$ cat config.mk
export PLATFORM = asap7
export DESIGN_NAME = barret_2423_arbiter
export DESIGN_NICKNAME = d
export VERILOG_FILES = /design/src/rtl/barret_pkg.sv /design/src/rtl/barret_pipe_2423.sv /design/src/rtl/barret_2423_arbiter.sv
export SDC_FILE = /design/constraint.sdc
export NUM_CORES = 1
export LEC_CHECK = 0
export ABC_CLOCK_PERIOD_IN_PS = 920
export BUFFER_PORTS_ARGS = -buffer_cell BUFx2_ASAP7_75t_R
export CORE_MARGIN = 1.5
export CORE_UTILIZATION = 56
export CORNER = BC
export DETAILED_ROUTE_END_ITERATION = 8
export GPL_ROUTABILITY_DRIVEN = 0
export PLACE_DENSITY_LB_ADDON = 0.08
export SLEW_MARGIN = 10
export SYNTH_ARGS = -nofsm -noshare
export SYNTH_HDL_FRONTEND = slang
export SYNTH_HIERARCHICAL = 1
export SYNTH_MINIMUM_KEEP_SIZE = 0
export SYNTH_SLANG_ARGS = --single-unit
$ cat constraint.sdc
# times in ps, capacitances in fF
create_clock -name clk -period 920 [get_ports clk]
set_input_delay 276 -clock clk [delete_from_list [all_inputs] [get_ports clk]]
set_output_delay 276 -clock clk [all_outputs]
set_load 2 [all_outputs]
$ cat src/rtl/barret_pkg.sv
// Shared constants and response type for the Barrett mod-2423 reduction arbiter.
package barret_pkg;

    localparam int DIN_W    = 23;
    localparam int DOUT_W   = 12;
    localparam int T_W      = 12;
    localparam int ID_MAX_W = 3;
    localparam int Q        = 2423;
    localparam int MU       = 6924;
    localparam int QQ_BOUND = Q * Q;

    typedef struct packed {
        logic [DOUT_W-1:0]   data;
        logic [ID_MAX_W-1:0] id;
        logic                err;
    } rsp_t;

endpackage

$ cat src/rtl/barret_pipe_2423.sv
// Three-stage Barrett reduction pipeline: operand capture, quotient estimate, remainder fix-up.
module barret_pipe_2423 #(
    parameter int ID_W = 2,
    parameter int Q    = barret_pkg::Q,
    parameter int MU   = barret_pkg::MU
) (
    input  logic                          clk,
    input  logic                          rst,
    input  logic                          in_valid,
    input  logic [barret_pkg::DIN_W-1:0]  in_data,
    input  logic [ID_W-1:0]               in_id,
    input  logic                          advance,
    output logic                          out_valid,
    output logic [barret_pkg::DOUT_W-1:0] out_data,
    output logic [ID_W-1:0]               out_id,
    output logic                          out_err
);
    import barret_pkg::*;

    localparam logic [23:0]      MU_W  = 24'(MU);
    localparam logic [23:0]      Q_W   = 24'(Q);
    localparam logic [DIN_W-1:0] Q_D   = DIN_W'(Q);
    localparam logic [DIN_W-1:0] Q2_D  = DIN_W'(2 * Q);
    localparam logic [DIN_W-1:0] BOUND = DIN_W'(Q * Q);

    logic             s1_valid_q, s1_valid_d;
    logic [DIN_W-1:0] s1_din_q, s1_din_d;
    logic [ID_W-1:0]  s1_id_q, s1_id_d;
    logic             s2_valid_q, s2_valid_d;
    logic [DIN_W-1:0] s2_din_q, s2_din_d;
    logic [T_W-1:0]   s2_t_q, s2_t_d;
    logic [ID_W-1:0]  s2_id_q, s2_id_d;
    logic             s3_valid_q, s3_valid_d;
    rsp_t             s3_rsp_q, s3_rsp_d;
    logic [DIN_W-1:0] r;
    rsp_t             res;

    always_comb begin
        r   = DIN_W'({1'b0, s2_din_q} - ({12'b0, s2_t_q} * Q_W));
        res = '0;
        res.id = ID_MAX_W'(s2_id_q);
        // The truncated quotient can undershoot by up to two, so the remainder may reach 3Q-1.
        if (s2_din_q >= BOUND) begin
            res.err  = 1'b1;
            res.data = '0;
        end else if (r >= Q2_D) begin
            res.data = DOUT_W'(r - Q2_D);
        end else if (r >= Q_D) begin
            res.data = DOUT_W'(r - Q_D);
        end else begin
            res.data = DOUT_W'(r);
        end

        s1_valid_d = s1_valid_q;
        s1_din_d   = s1_din_q;
        s1_id_d    = s1_id_q;
        s2_valid_d = s2_valid_q;
        s2_din_d   = s2_din_q;
        s2_t_d     = s2_t_q;
        s2_id_d    = s2_id_q;
        s3_valid_d = s3_valid_q;
        s3_rsp_d   = s3_rsp_q;
        if (advance) begin
            s1_valid_d = in_valid;
            s1_din_d   = in_data;
            s1_id_d    = in_id;
            s2_valid_d = s1_valid_q;
            s2_din_d   = s1_din_q;
            s2_t_d     = T_W'(({13'b0, s1_din_q[DIN_W-1:12]} * MU_W) >> 12);
            s2_id_d    = s1_id_q;
            s3_valid_d = s2_valid_q;
            s3_rsp_d   = res;
        end
    end

    always_ff @(posedge clk or posedge rst) begin
        if (rst) begin
            s1_valid_q <= 1'b0;
            s1_din_q   <= '0;
            s1_id_q    <= '0;
            s2_valid_q <= 1'b0;
            s2_din_q   <= '0;
            s2_t_q     <= '0;
            s2_id_q    <= '0;
            s3_valid_q <= 1'b0;
            s3_rsp_q   <= '0;
        end else begin
            s1_valid_q <= s1_valid_d;
            s1_din_q   <= s1_din_d;
            s1_id_q    <= s1_id_d;
            s2_valid_q <= s2_valid_d;
            s2_din_q   <= s2_din_d;
            s2_t_q     <= s2_t_d;
            s2_id_q    <= s2_id_d;
            s3_valid_q <= s3_valid_d;
            s3_rsp_q   <= s3_rsp_d;
        end
    end

    assign out_valid = s3_valid_q;
    assign out_data  = s3_rsp_q.data;
    assign out_id    = ID_W'(s3_rsp_q.id);
    assign out_err   = s3_rsp_q.err;

endmodule

$ cat src/rtl/barret_2423_arbiter.sv
// Round-robin arbiter feeding one shared mod-2423 reduction pipeline; stalls globally on backpressure.
module barret_2423_arbiter #(
    parameter int N_REQ = 4,
    parameter int Q     = barret_pkg::Q,
    parameter int MU    = barret_pkg::MU,
    localparam int ID_W = $clog2(N_REQ)
) (
    input  logic                                clk,
    input  logic                                rst,
    input  logic [N_REQ-1:0]                    req_valid,
    input  logic [N_REQ*barret_pkg::DIN_W-1:0]  req_data,
    output logic [N_REQ-1:0]                    req_ready,
    output logic                                rsp_valid,
    input  logic                                rsp_ready,
    output logic [barret_pkg::DOUT_W-1:0]       rsp_data,
    output logic [ID_W-1:0]                     rsp_id,
    output logic                                rsp_err
);
    import barret_pkg::*;

    logic             stall;
    logic             found;
    logic             accept;
    logic [ID_W-1:0]  grant_id;
    logic [ID_W-1:0]  rr_ptr_q, rr_ptr_d;
    logic [DIN_W-1:0] din_sel;

    // Search wraps naturally in ID_W bits because N_REQ is a power of two.
    always_comb begin : arb
        logic [ID_W-1:0] idx;
        stall    = rsp_valid && !rsp_ready;
        found    = 1'b0;
        grant_id = rr_ptr_q;
        idx      = '0;
        for (int k = 0; k < N_REQ; k++) begin
            idx = rr_ptr_q + ID_W'(k);
            if (!found && req_valid[idx]) begin
                found    = 1'b1;
                grant_id = idx;
            end
        end

        accept    = found && !stall && !rst;
        req_ready = '0;
        if (accept) begin
            req_ready[grant_id] = 1'b1;
        end

        din_sel = '0;
        for (int i = 0; i < N_REQ; i++) begin
            if (ID_W'(i) == grant_id) begin
                din_sel = req_data[i*DIN_W +: DIN_W];
            end
        end

        rr_ptr_d = accept ? grant_id + ID_W'(1) : rr_ptr_q;
    end

    always_ff @(posedge clk or posedge rst) begin
        if (rst) begin
            rr_ptr_q <= '0;
        end else begin
            rr_ptr_q <= rr_ptr_d;
        end
    end

    barret_pipe_2423 #(
        .ID_W (ID_W),
        .Q    (Q),
        .MU   (MU)
    ) u_pipe (
        .clk       (clk),
        .rst       (rst),
        .in_valid  (accept),
        .in_data   (din_sel),
        .in_id     (grant_id),
        .advance   (!stall),
        .out_valid (rsp_valid),
        .out_data  (rsp_data),
        .out_id    (rsp_id),
        .out_err   (rsp_err)
    );

endmodule
==> metrics.md, run 1 <==
| Metric | Value |
|---|---|
| # port buffers | `118` |
| Routed M3 length | `1.54 mm` |
| Synth top area share | `18.9%` |
| Crit share post-route | `83.8%` |
| Max incr delay on CP | `63 ps` |
| Die H | `20.2 um` |
| TritonCTS buffer count | `9` |
| Peak fanout along the critical path | `26` |
| Drt via density | `7.27` |
| FF-to-FF Start | `u_pipe/s2_t_q[10]` |
| Routed Antenna Nets | `0` |
| Detailed Route WL | `3.13 mm` |
| H-tree levels | `3` |
| Rows | `63` |
| Min Tclk post-route | `771 ps` |
| Setup TNS | `0 ps` |
| Total core area | `291 um2` |
| Post-CTS Setup Bufs | `0` |
| Via Count | `11200` |
| Dpl cells | `1528` |
| Post-Synthesis Cells | `1268` |
| Largest net degree at the start of global routing | `59` |
| Final Skew | `4.35 ps` |
| Max cap viols | `0` |
| Critical Path Sink | `req_ready[1]` |
| Worst Setup Path Type | `in2out` |
| CP startpoint | `req_valid[2]` |
| Crit-path cells | `BUFx2 -> OR3x1 -> AOI22x1 -> NAND2x2 -> BUFx3 -> INVx1 -> AND3x1 -> BUFx2` |
| Relative slew margins | `42.5%` |
| DR WL M4 | `327 um` |
| Initial core utilization | `56.6%` |
| XOR/XNOR Fraction of Synth Area | `15.1%` |
| First-pass GRT wire length | `5.17 mm` |
| Root buffer cell | `BUFx4` |
| N_diodes | `0` |
| CP max stage cell | `AOI22x1` |
| Finish-stage setup viols | `0` |
| Synthesis-to-finish area growth | `7.47%` |
| Die area | `406 um2` |
| M2 wire length | `1.20 mm` |
| Critical Path End Type | `output port` |
| Bufs on Longest Clock Path | `2` |
| Post-synthesis compound-gate area fraction | `22.4%` |
| Design area | `177 um2` |
| Final Slew Violations | `0` |
| Distinct cells, synth | `53` |
| Seq/Total Area, Yosys | `18.9%` |
| Final hold violations | `0` |
| Syn Std Cell Area | `165 um2` |
| R2R Setup Slk | `151 ps` |
| Worst slew pin tran | `184 ps` |
| Placed wire-length estimate | `2.55 mm` |
| Async SR Flop Fraction | `100%` |
| DP Area | `176 um2` |
| Most frequent cells in the layout | `148 x INVx1, 119 x BUFx2, 101 x AND2x2` |
| Post-synth top area cell | `DFFASRHQNx1` |
| Post-Syn Area per Cell | `0.130 um2` |
| Share of layout cells above drive strength 1 | `45.4%` |
| Clock Latency Late Sink | `50 ps` |
| Status | `finished clean` |
| Fmax | `1.30 GHz` |
| DRC | `0` |
| Unrepaired setup endpoints after global routing | `false` |
| Die X | `20.2 um` |
| R2R cell count | `20` |
| Final Non-Filler Cells | `1544` |
| # clock sinks | `82` |
| Register clock-pin slew on the reported worst setup and hold paths | `20 ps` |
| Main synth FF type | `DFFASRHQNx1` |
| Worst r2r dst | `u_pipe/out_data[7]` |
| Vias in the first global route | `10600` |
| Wire per inst | `2.03 um` |
| Adder-cell share of the synthesized area | `13.6%` |
| Total GRT Usage | `9.51%` |
| Worst hold path type | `reg2reg` |
| Startpoint types | `primary input` |
| First-pass DRT Iterations | `4` |
| Post-CTS resize count | `0` |
| Yosys warns | `33` |
| Critical Path RT | `644 ps` |
| Critical path's most frequent cell | `BUFx2` |
| Commonest non-fill, non-tap cell in the layout | `INVx1` |
| CTS Hold Bufs | `0` |
| Hold Slack | `38.4 ps` |
| Nets | `1601` |
| CTS tree | `built` |
| GRT overflow | `0` |
| Largest cells by area after synthesis | `DFFASRHQNx1 19%, FAx1 11%, XNOR2x2 8.9%` |
| Main combinational cell family by area after synthesis | `compound AO/OA/AOI/OAI gates` |
| Simple-gate share of the synthesized area | `22.2%` |
| Drt first-iter violations | `365` |
| WP data arrival | `495 ps` |
| Top-level I/O count | `119` |
| Seq cells post-synth | `82` |
## cell type report
class | count | area (um2)
fill | 1660 | 114
inverter | 153 | 6.77
sequential | 82 | 31.1
tap | 126 | 3.67
timing repair buffer | 126 | 9.36
clock buffer | 11 | 1.17
tie | 82 | 3.59
clock inverter | 5 | 0.437
multi-input combinational | 959 | 121
## worst min-delay path by stage
stage / slack [ps] / startpoint / cells past startpoint / to
final: 38 / u_pipe/out_data[2] / 1 / u_pipe/out_data[2]
after global routing: 39 / u_pipe/out_data[2] / 1 / u_pipe/out_data[2]
after CTS: 38 / u_pipe/out_data[2] / 1 / u_pipe/out_data[2]
after detailed placement: 38 / u_pipe/out_data[2] / 1 / u_pipe/out_data[2]
after global placement: 38 / u_pipe/out_data[2] / 1 / u_pipe/out_data[2]
after floorplan: 36 / u_pipe/out_data[2] / 1 / u_pipe/out_data[2]
## metrics by stage
stage,setup slack (ps),utilization [%]
after global routing,126,60.9
after global placement,158,60.3
final,149,60.9
after detailed placement,152,60.3
after floorplan,215,-
after CTS,152,60.9
## cells by family after synthesis
| group | Yosys count |
|---|---|
| AO/OA/AOI/OAI | 279 |
| XOR/XNOR | 155 |
| adder cells (fa/ha/maj) | 122 |
| buffers and inverters | 225 |
| flip-flops | 82 |
| other | 2 |
| AND/OR/NAND/NOR | 403 |
## layer usage
layer,track usage (%),part of all wire (%),up-vias
M1,-,-,4263
M2,21.9,38,6371
M3,19.0,49,529
M4,3.88,10,62
M5,1.68,2.1,0
M6,0,0,0
M7,0,0,-
## registers in the layout, summed over array words and instances, names as in the netlist
| name | count |
|---|---|
| rr_ptr_q | 2 |
| u_pipe/s2_id_q | 2 |
| u_pipe/s2_t_q | 12 |
| u_pipe/s2_valid_q | 1 |
| u_pipe/s1_valid_q | 1 |
| u_pipe/out_id | 2 |
| u_pipe/s1_id_q | 2 |
| u_pipe/out_data | 12 |
| u_pipe/out_err | 1 |
| u_pipe/out_valid | 1 |
| u_pipe/s1_din_q | 23 |
| u_pipe/s2_din_q | 23 |
## synthesized netlist by cell type, drive strengths merged, types with 42 or more instances
| library cell | number |
|---|---|
| INV | 153 |
| AND2 | 102 |
| NAND2 | 100 |
| XNOR2 | 94 |
| FA | 89 |
| OA21 | 84 |
| DFFASRHQN | 82 |
| BUF | 72 |
| XOR2 | 61 |
| AND3 | 54 |
| NOR2 | 44 |
| OR2 | 42 |
## critical path, delay by kind of cell
kind,cells,cell delay [ps]
buffers and inverters,4,85
and+or+nand+nor,3,60
AOI/OAI and AO/OA,1,63
Power of run 1 is left out: the tool's default activity adds up to more than one toggle a clock period on the data nets, which glitch-free logic cannot reach.
==> run 2: changes to the inputs <==
Settings changed: ABC_CLOCK_PERIOD_IN_PS 920 to 660.
Clock period 920 ps to 660 ps, I/O delays scaled along.
==> run 2 against run 1 <==
Hold slack better by 0.55 ps. Design area up 3.8%. Critical path depth up 14. Setup slack worse by 150 ps. Sequential share of layout area down 0.65 points. Routed wire length up 1.3%. Non-clock buffer count up 67. Sequential cell count unchanged. Die area unchanged. Critical endpoint is now u_pipe/out_data[10]. Largest cell class unchanged.
==> metrics.md, run 2 (synthesis results as in run 1) <==
| Metric | Value |
|---|---|
| Final Slew Violations | `0` |
| Drt first-iter violations | `393` |
| GR Layer Usage M4 | `3.72%` |
| Nets | `1668` |
| Setup TNS | `0 ps` |
| Placed wire-length estimate | `2.64 mm` |
| DRC | `0` |
| # port buffers | `118` |
| # clock sinks | `82` |
| Register clock-pin slew on the reported worst setup and hold paths | `19 ps` |
| Bufs on Longest Clock Path | `2` |
| Root buffer cell | `BUFx4` |
| First-pass DRT Iterations | `4` |
| N_diodes | `0` |
| H-tree levels | `3` |
| Hold Slack | `38.9 ps` |
| Total core area | `291 um2` |
| Largest delay share family, worst path | `adder cells` |
| Worst slew pin tran | `174 ps` |
| Relative slew margins | `45.5%` |
| Share of layout cells above drive strength 1 | `48.2%` |
| Die area | `406 um2` |
| Final hold violations | `0` |
| Filler Cell Count | `1641` |
| Commonest non-fill, non-tap cell in the layout | `INVx1` |
| Critical Path End Type | `register` |
| Wire per inst | `1.97 um` |
| M3 usage | `19.9%` |
| Critical path's most frequent cell | `FAx1` |
| Critical Path RT | `706 ps` |
| CP max stage cell | `FAx1` |
| Final Worst Setup Slack | `2.66 ps` |
| Most frequent cells in the layout | `144 x INVx1, 118 x BUFx2, 98 x NAND2x1, 98 x AND2x2, 91 x XNOR2x2` |
| Largest registers | `u_pipe/s1_din_q: 23 flops, u_pipe/s2_din_q: 23 flops` |
| Worst Setup Path Type | `reg2reg` |
| GRT overflow | `0` |
| Finish-stage setup viols | `0` |
| Min Tclk post-route | `657 ps` |
| Vias in the first global route | `10900` |
| M2 usage | `21.8%` |
| Die X | `20.2 um` |
| Worst hold path type | `reg2reg` |
| Rows | `63` |
| Max incr delay on CP | `54 ps` |
| Largest net degree at the start of global routing | `51` |
| Max cap viols | `0` |
| Initial core utilization | `56.6%` |
| Via Count | `11500` |
| Drt via density | `7.17` |
| Fmax | `1.52 GHz` |
| Final Skew | `3.55 ps` |
| Unrepaired setup endpoints after global routing | `true` |
| Crit-path cells | `BUFx3 -> FAx1 -> BUFx3 -> FAx1 -> FAx1 -> FAx1 -> FAx1 -> BUFx3 -> XOR2x2 -> AND2x4 -> AND2x4 -> AO21x1 -> AOI21x1 -> OA21x2 -> OA31x2 -> XOR2x2 -> OR4x1 -> OR5x2 -> OR3x2 -> AND2x4 -> AO32x1 -> OR3x2` |
| Synthesis-to-finish area growth | `11.6%` |
| WP buf/inv | `3` |
| Peak fanout along the critical path | `8` |
| Clock Latency Late Sink | `49 ps` |
| Routed Antenna Nets | `0` |
| WP data arrival | `703 ps` |
| Status | `finished clean` |
| Die H | `20.2 um` |
| TritonCTS buffer count | `9` |
| GR peak layer | `M2` |
| CTS tree | `built` |
| Detailed Route WL | `3.17 mm` |
| First-pass GRT wire length | `5.29 mm` |
| Top-level I/O count | `119` |
| Startpoint types | `register` |
| Total GRT Usage | `9.68%` |
| Crit share post-route | `99.6%` |
| Pre-CTS setup slack | `-15.4 ps` |
run 2: through the flow:
step	utilization, %	cell area, um2	instances
6_report	63.2	184	1610
5_1_grt	63.2	184	1610
4_1_cts	63.0	183	1604
3_5_place_dp	62.0	180	1578
3_3_place_gp	62.0	180	1578
2_1_floorplan	-	169	1348
run 2: layout make-up:
| class | instances | area [um2] | share of cell area [%] |
|---|---|---|---|
| clock buffer | 13 | 1.79 | 0.975 |
| clock inverter | 2 | 0.190 | 0.103 |
| tie | 82 | 3.59 | 1.95 |
| multi-input combinational | 959 | 121 | 66.0 |
| inverter | 153 | 6.91 | 3.76 |
| timing repair buffer | 193 | 15.4 | 8.37 |
| sequential | 82 | 31.1 | 16.9 |
| tap | 126 | 3.67 | 2.00 |
run 2: metal layers:
layer / vias to the layer above / wire length (um)
M4: 54 / 330
M1: 4398 / -
M3: 553 / 1610
M5: 0 / 65
M7: - / 0
M6: 0 / 0
M2: 6540 / 1170
run 2: what timing repair did:
action / 4_1_cts / 5_1_grt
setup endpoints to repair: 12 / 12
hold endpoints to repair: 0 / 0
hold buffers: 0 / 0
gates resized for setup: 1 / 1
setup buffers: 11 / 6
pin swaps: 15 / 13
run 2: path summary, 6_finish.rpt:
| kind | startpoint | end | slack, ps | cells past startpoint |
|---|---|---|---|---|
| max in group asynchronous | rst | u_pipe/s2_din_q[18] | 379 | 3 |
| hold / removal | u_pipe/out_data[2] | u_pipe/out_data[2] | 39 | 1 |
| setup reg to reg | u_pipe/s2_t_q[9] | u_pipe/out_data[10] | 3 | 22 |
| hold reg to reg | u_pipe/out_data[2] | u_pipe/out_data[2] | 39 | 1 |
| setup / recovery | u_pipe/s2_t_q[9] | u_pipe/out_data[10] | 3 | 22 |
| min in group asynchronous | rst | rr_ptr_q[0] | 147 | 2 |
run 2: worst register-to-register path: cells and delay by family (launching register included):
kind / cells / stage delay (ps)
AO/OA/AOI/OAI: 5 / 86
adder cells (fa/ha/maj): 5 / 241
flip-flops: 1 / 48
AND/OR/NAND/NOR: 7 / 181
buffers and inverters: 3 / 59
XOR/XNOR: 2 / 40
Power of run 2 is left out for the same reason.
==> run 3: changes to the inputs <==
Settings changed: CTS_BUF_LIST set to BUFx16f_ASAP7_75t_R, PLACE_DENSITY set to 0.81, PLACE_DENSITY_LB_ADDON 0.08 to not set.
==> run 3 against run 2 <==
The run now ends with negative setup slack unresolved. Critical endpoint unchanged. Utilization up 0.66 points. Non-clock buffer count up 2. Clock skew up 3.8 ps. Routed wire length down 0.38%. Sequential cell count unchanged. Hold slack worse by 0.50 ps. Count of clock-buffer cells in the layout down 4. Critical path depth unchanged. Sequential share of layout area down 0.17 points. Fmax down 1.4%.
==> metrics.md, run 3 (synthesis results as in run 1) <==
| Metric | Value |
|---|---|
| Min Tclk post-route | `667 ps` |
| Largest net degree at the start of global routing | `58` |
| Final Worst Setup Slack | `-6.96 ps` |
| Crit share post-route | `101%` |
| Final hold violations | `0` |
| Fmax | `1.50 GHz` |
| Worst hold path type | `reg2reg` |
| Nets | `1670` |
| Die area | `406 um2` |
| Area of the multi-input gates | `122 um2` |
| # clock sinks | `82` |
| Register clock-pin slew on the reported worst setup and hold paths | `11 ps` |
| WP data arrival | `700 ps` |
| Unrepaired setup endpoints after global routing | `true` |
| Root buffer cell | `BUFx16f` |
| TritonCTS buffer count | `9` |
| Vias in the first global route | `10900` |
| DRC | `0` |
| Die H | `20.2 um` |
| Worst slew pin tran | `149 ps` |
| Hold Slack | `38.4 ps` |
| N_diodes | `0` |
| Failing checks | `negative setup slack` |
| Final Skew | `7.38 ps` |
| Critical Path End Type | `register` |
| Filler Cell Count | `1419` |
| Rows | `63` |
| First-pass GRT wire length | `5.23 mm` |
| Top-level I/O count | `119` |
| Detailed Route WL | `3.16 mm` |
| Commonest non-fill, non-tap cell in the layout | `INVx1` |
| Most frequent cells in the layout | `146 x INVx1, 118 x BUFx2, 98 x NAND2x1, 98 x AND2x2, 91 x XNOR2x2` |
| Worst Setup Path Type | `reg2reg` |
| Drt first-iter violations | `331` |
| Finish-stage setup viols | `9` |
| Total core area | `291 um2` |
| Critical Path RT | `693 ps` |
| Final Slew Violations | `0` |
| Startpoint types | `register` |
| Via Count | `11800` |
| Setup TNS | `-33.0 ps` |
| Max cap viols | `0` |
| Routed Antenna Nets | `0` |
| Total GRT Usage | `9.45%` |
| Peak fanout along the critical path | `11` |
| Register area | `31.1 um2` |
| Wire per inst | `1.96 um` |
| First-pass DRT Iterations | `4` |
| Initial core utilization | `56.6%` |
| Largest registers | `u_pipe/s1_din_q: 23 flops, u_pipe/s2_din_q: 23 flops` |
| Die X | `20.2 um` |
| Share of layout cells above drive strength 1 | `48.2%` |
| GRT overflow | `0` |
| Relative slew margins | `53.5%` |
| Status | `complete, but fails checks` |
| # port buffers | `118` |
| Placed wire-length estimate | `2.60 mm` |
| Synthesis-to-finish area growth | `12.8%` |
| Bufs on Longest Clock Path | `2` |
| Clock Latency Late Sink | `43 ps` |
| H-tree levels | `3` |
| Drt via density | `7.31` |
| CTS tree | `built` |
-- run 3: worst max-delay path, stage by stage, from the launching register on --
cell and delay, ps:
DFFASRHQNx1 46, BUFx6f 17, BUFx3 13, BUFx3 21, NOR2x1 17, FAx1 43, FAx1 58, FAx1 59
FAx1 47, BUFx3 20, XOR2x2 29, AND2x2 21, AND3x1 23, AOI21x1 9, OA21x2 18, OA31x2 19
XOR2x2 18, OR4x1 28, OR5x2 42, OR3x2 38, AND2x4 23, AO32x1 21, OR3x2 24
-- run 3: worst paths after layout --
check,start,endpoint,slack [ps],cells past startpoint
min in group asynchronous,rst,rr_ptr_q[0],159,2
max in group asynchronous,rst,u_pipe/out_data[8],371,3
hold reg to reg,u_pipe/out_data[2],u_pipe/out_data[2],38,1
setup reg to reg,u_pipe/s2_t_q[9],u_pipe/out_data[10],-7,22
setup / recovery,u_pipe/s2_t_q[9],u_pipe/out_data[10],-7,22
hold / removal,u_pipe/out_data[2],u_pipe/out_data[2],38,1
-- run 3: through the flow --
stage / cell area, um2 / cells / util (%) / setup WS (ps)
3_3_place_gp: 180 / 1577 / 62.0 / -18.3
3_5_place_dp: 180 / 1577 / 62.0 / -30.2
6_report: 186 / 1613 / 63.9 / -6.96
5_1_grt: 186 / 1613 / 63.9 / -28.6
4_1_cts: 186 / 1610 / 63.8 / -5.33
2_1_floorplan: 169 / 1348 / - / -6.34
-- run 3: area by class of cell --
type | instances | share of cell area, %
clock buffer | 9 | 1.55
clock inverter | 7 | 0.298
inverter | 153 | 3.71
multi-input combinational | 959 | 65.3
sequential | 82 | 16.7
tap | 126 | 1.98
tie | 82 | 1.93
timing repair buffer | 195 | 8.47
-- run 3: timing repair --
action | in CTS | in global routing
pin swaps | 14 | 14
gates resized for setup | 2 | 0
cloned | 0 | 0
setup buffers | 17 | 3
setup endpoints to repair | 12 | 12
hold buffers | 0 | 0
-- run 3: routing by layer --
layer,GRT usage (%),vias up,routed length (um)
M1,-,4401,-
M2,21.2,6636,1090
M3,19.6,701,1620
M4,3.93,46,415
M5,1.23,2,31
M6,0,0,0
M7,0,-,0
Power of run 3 is left out for the same reason.
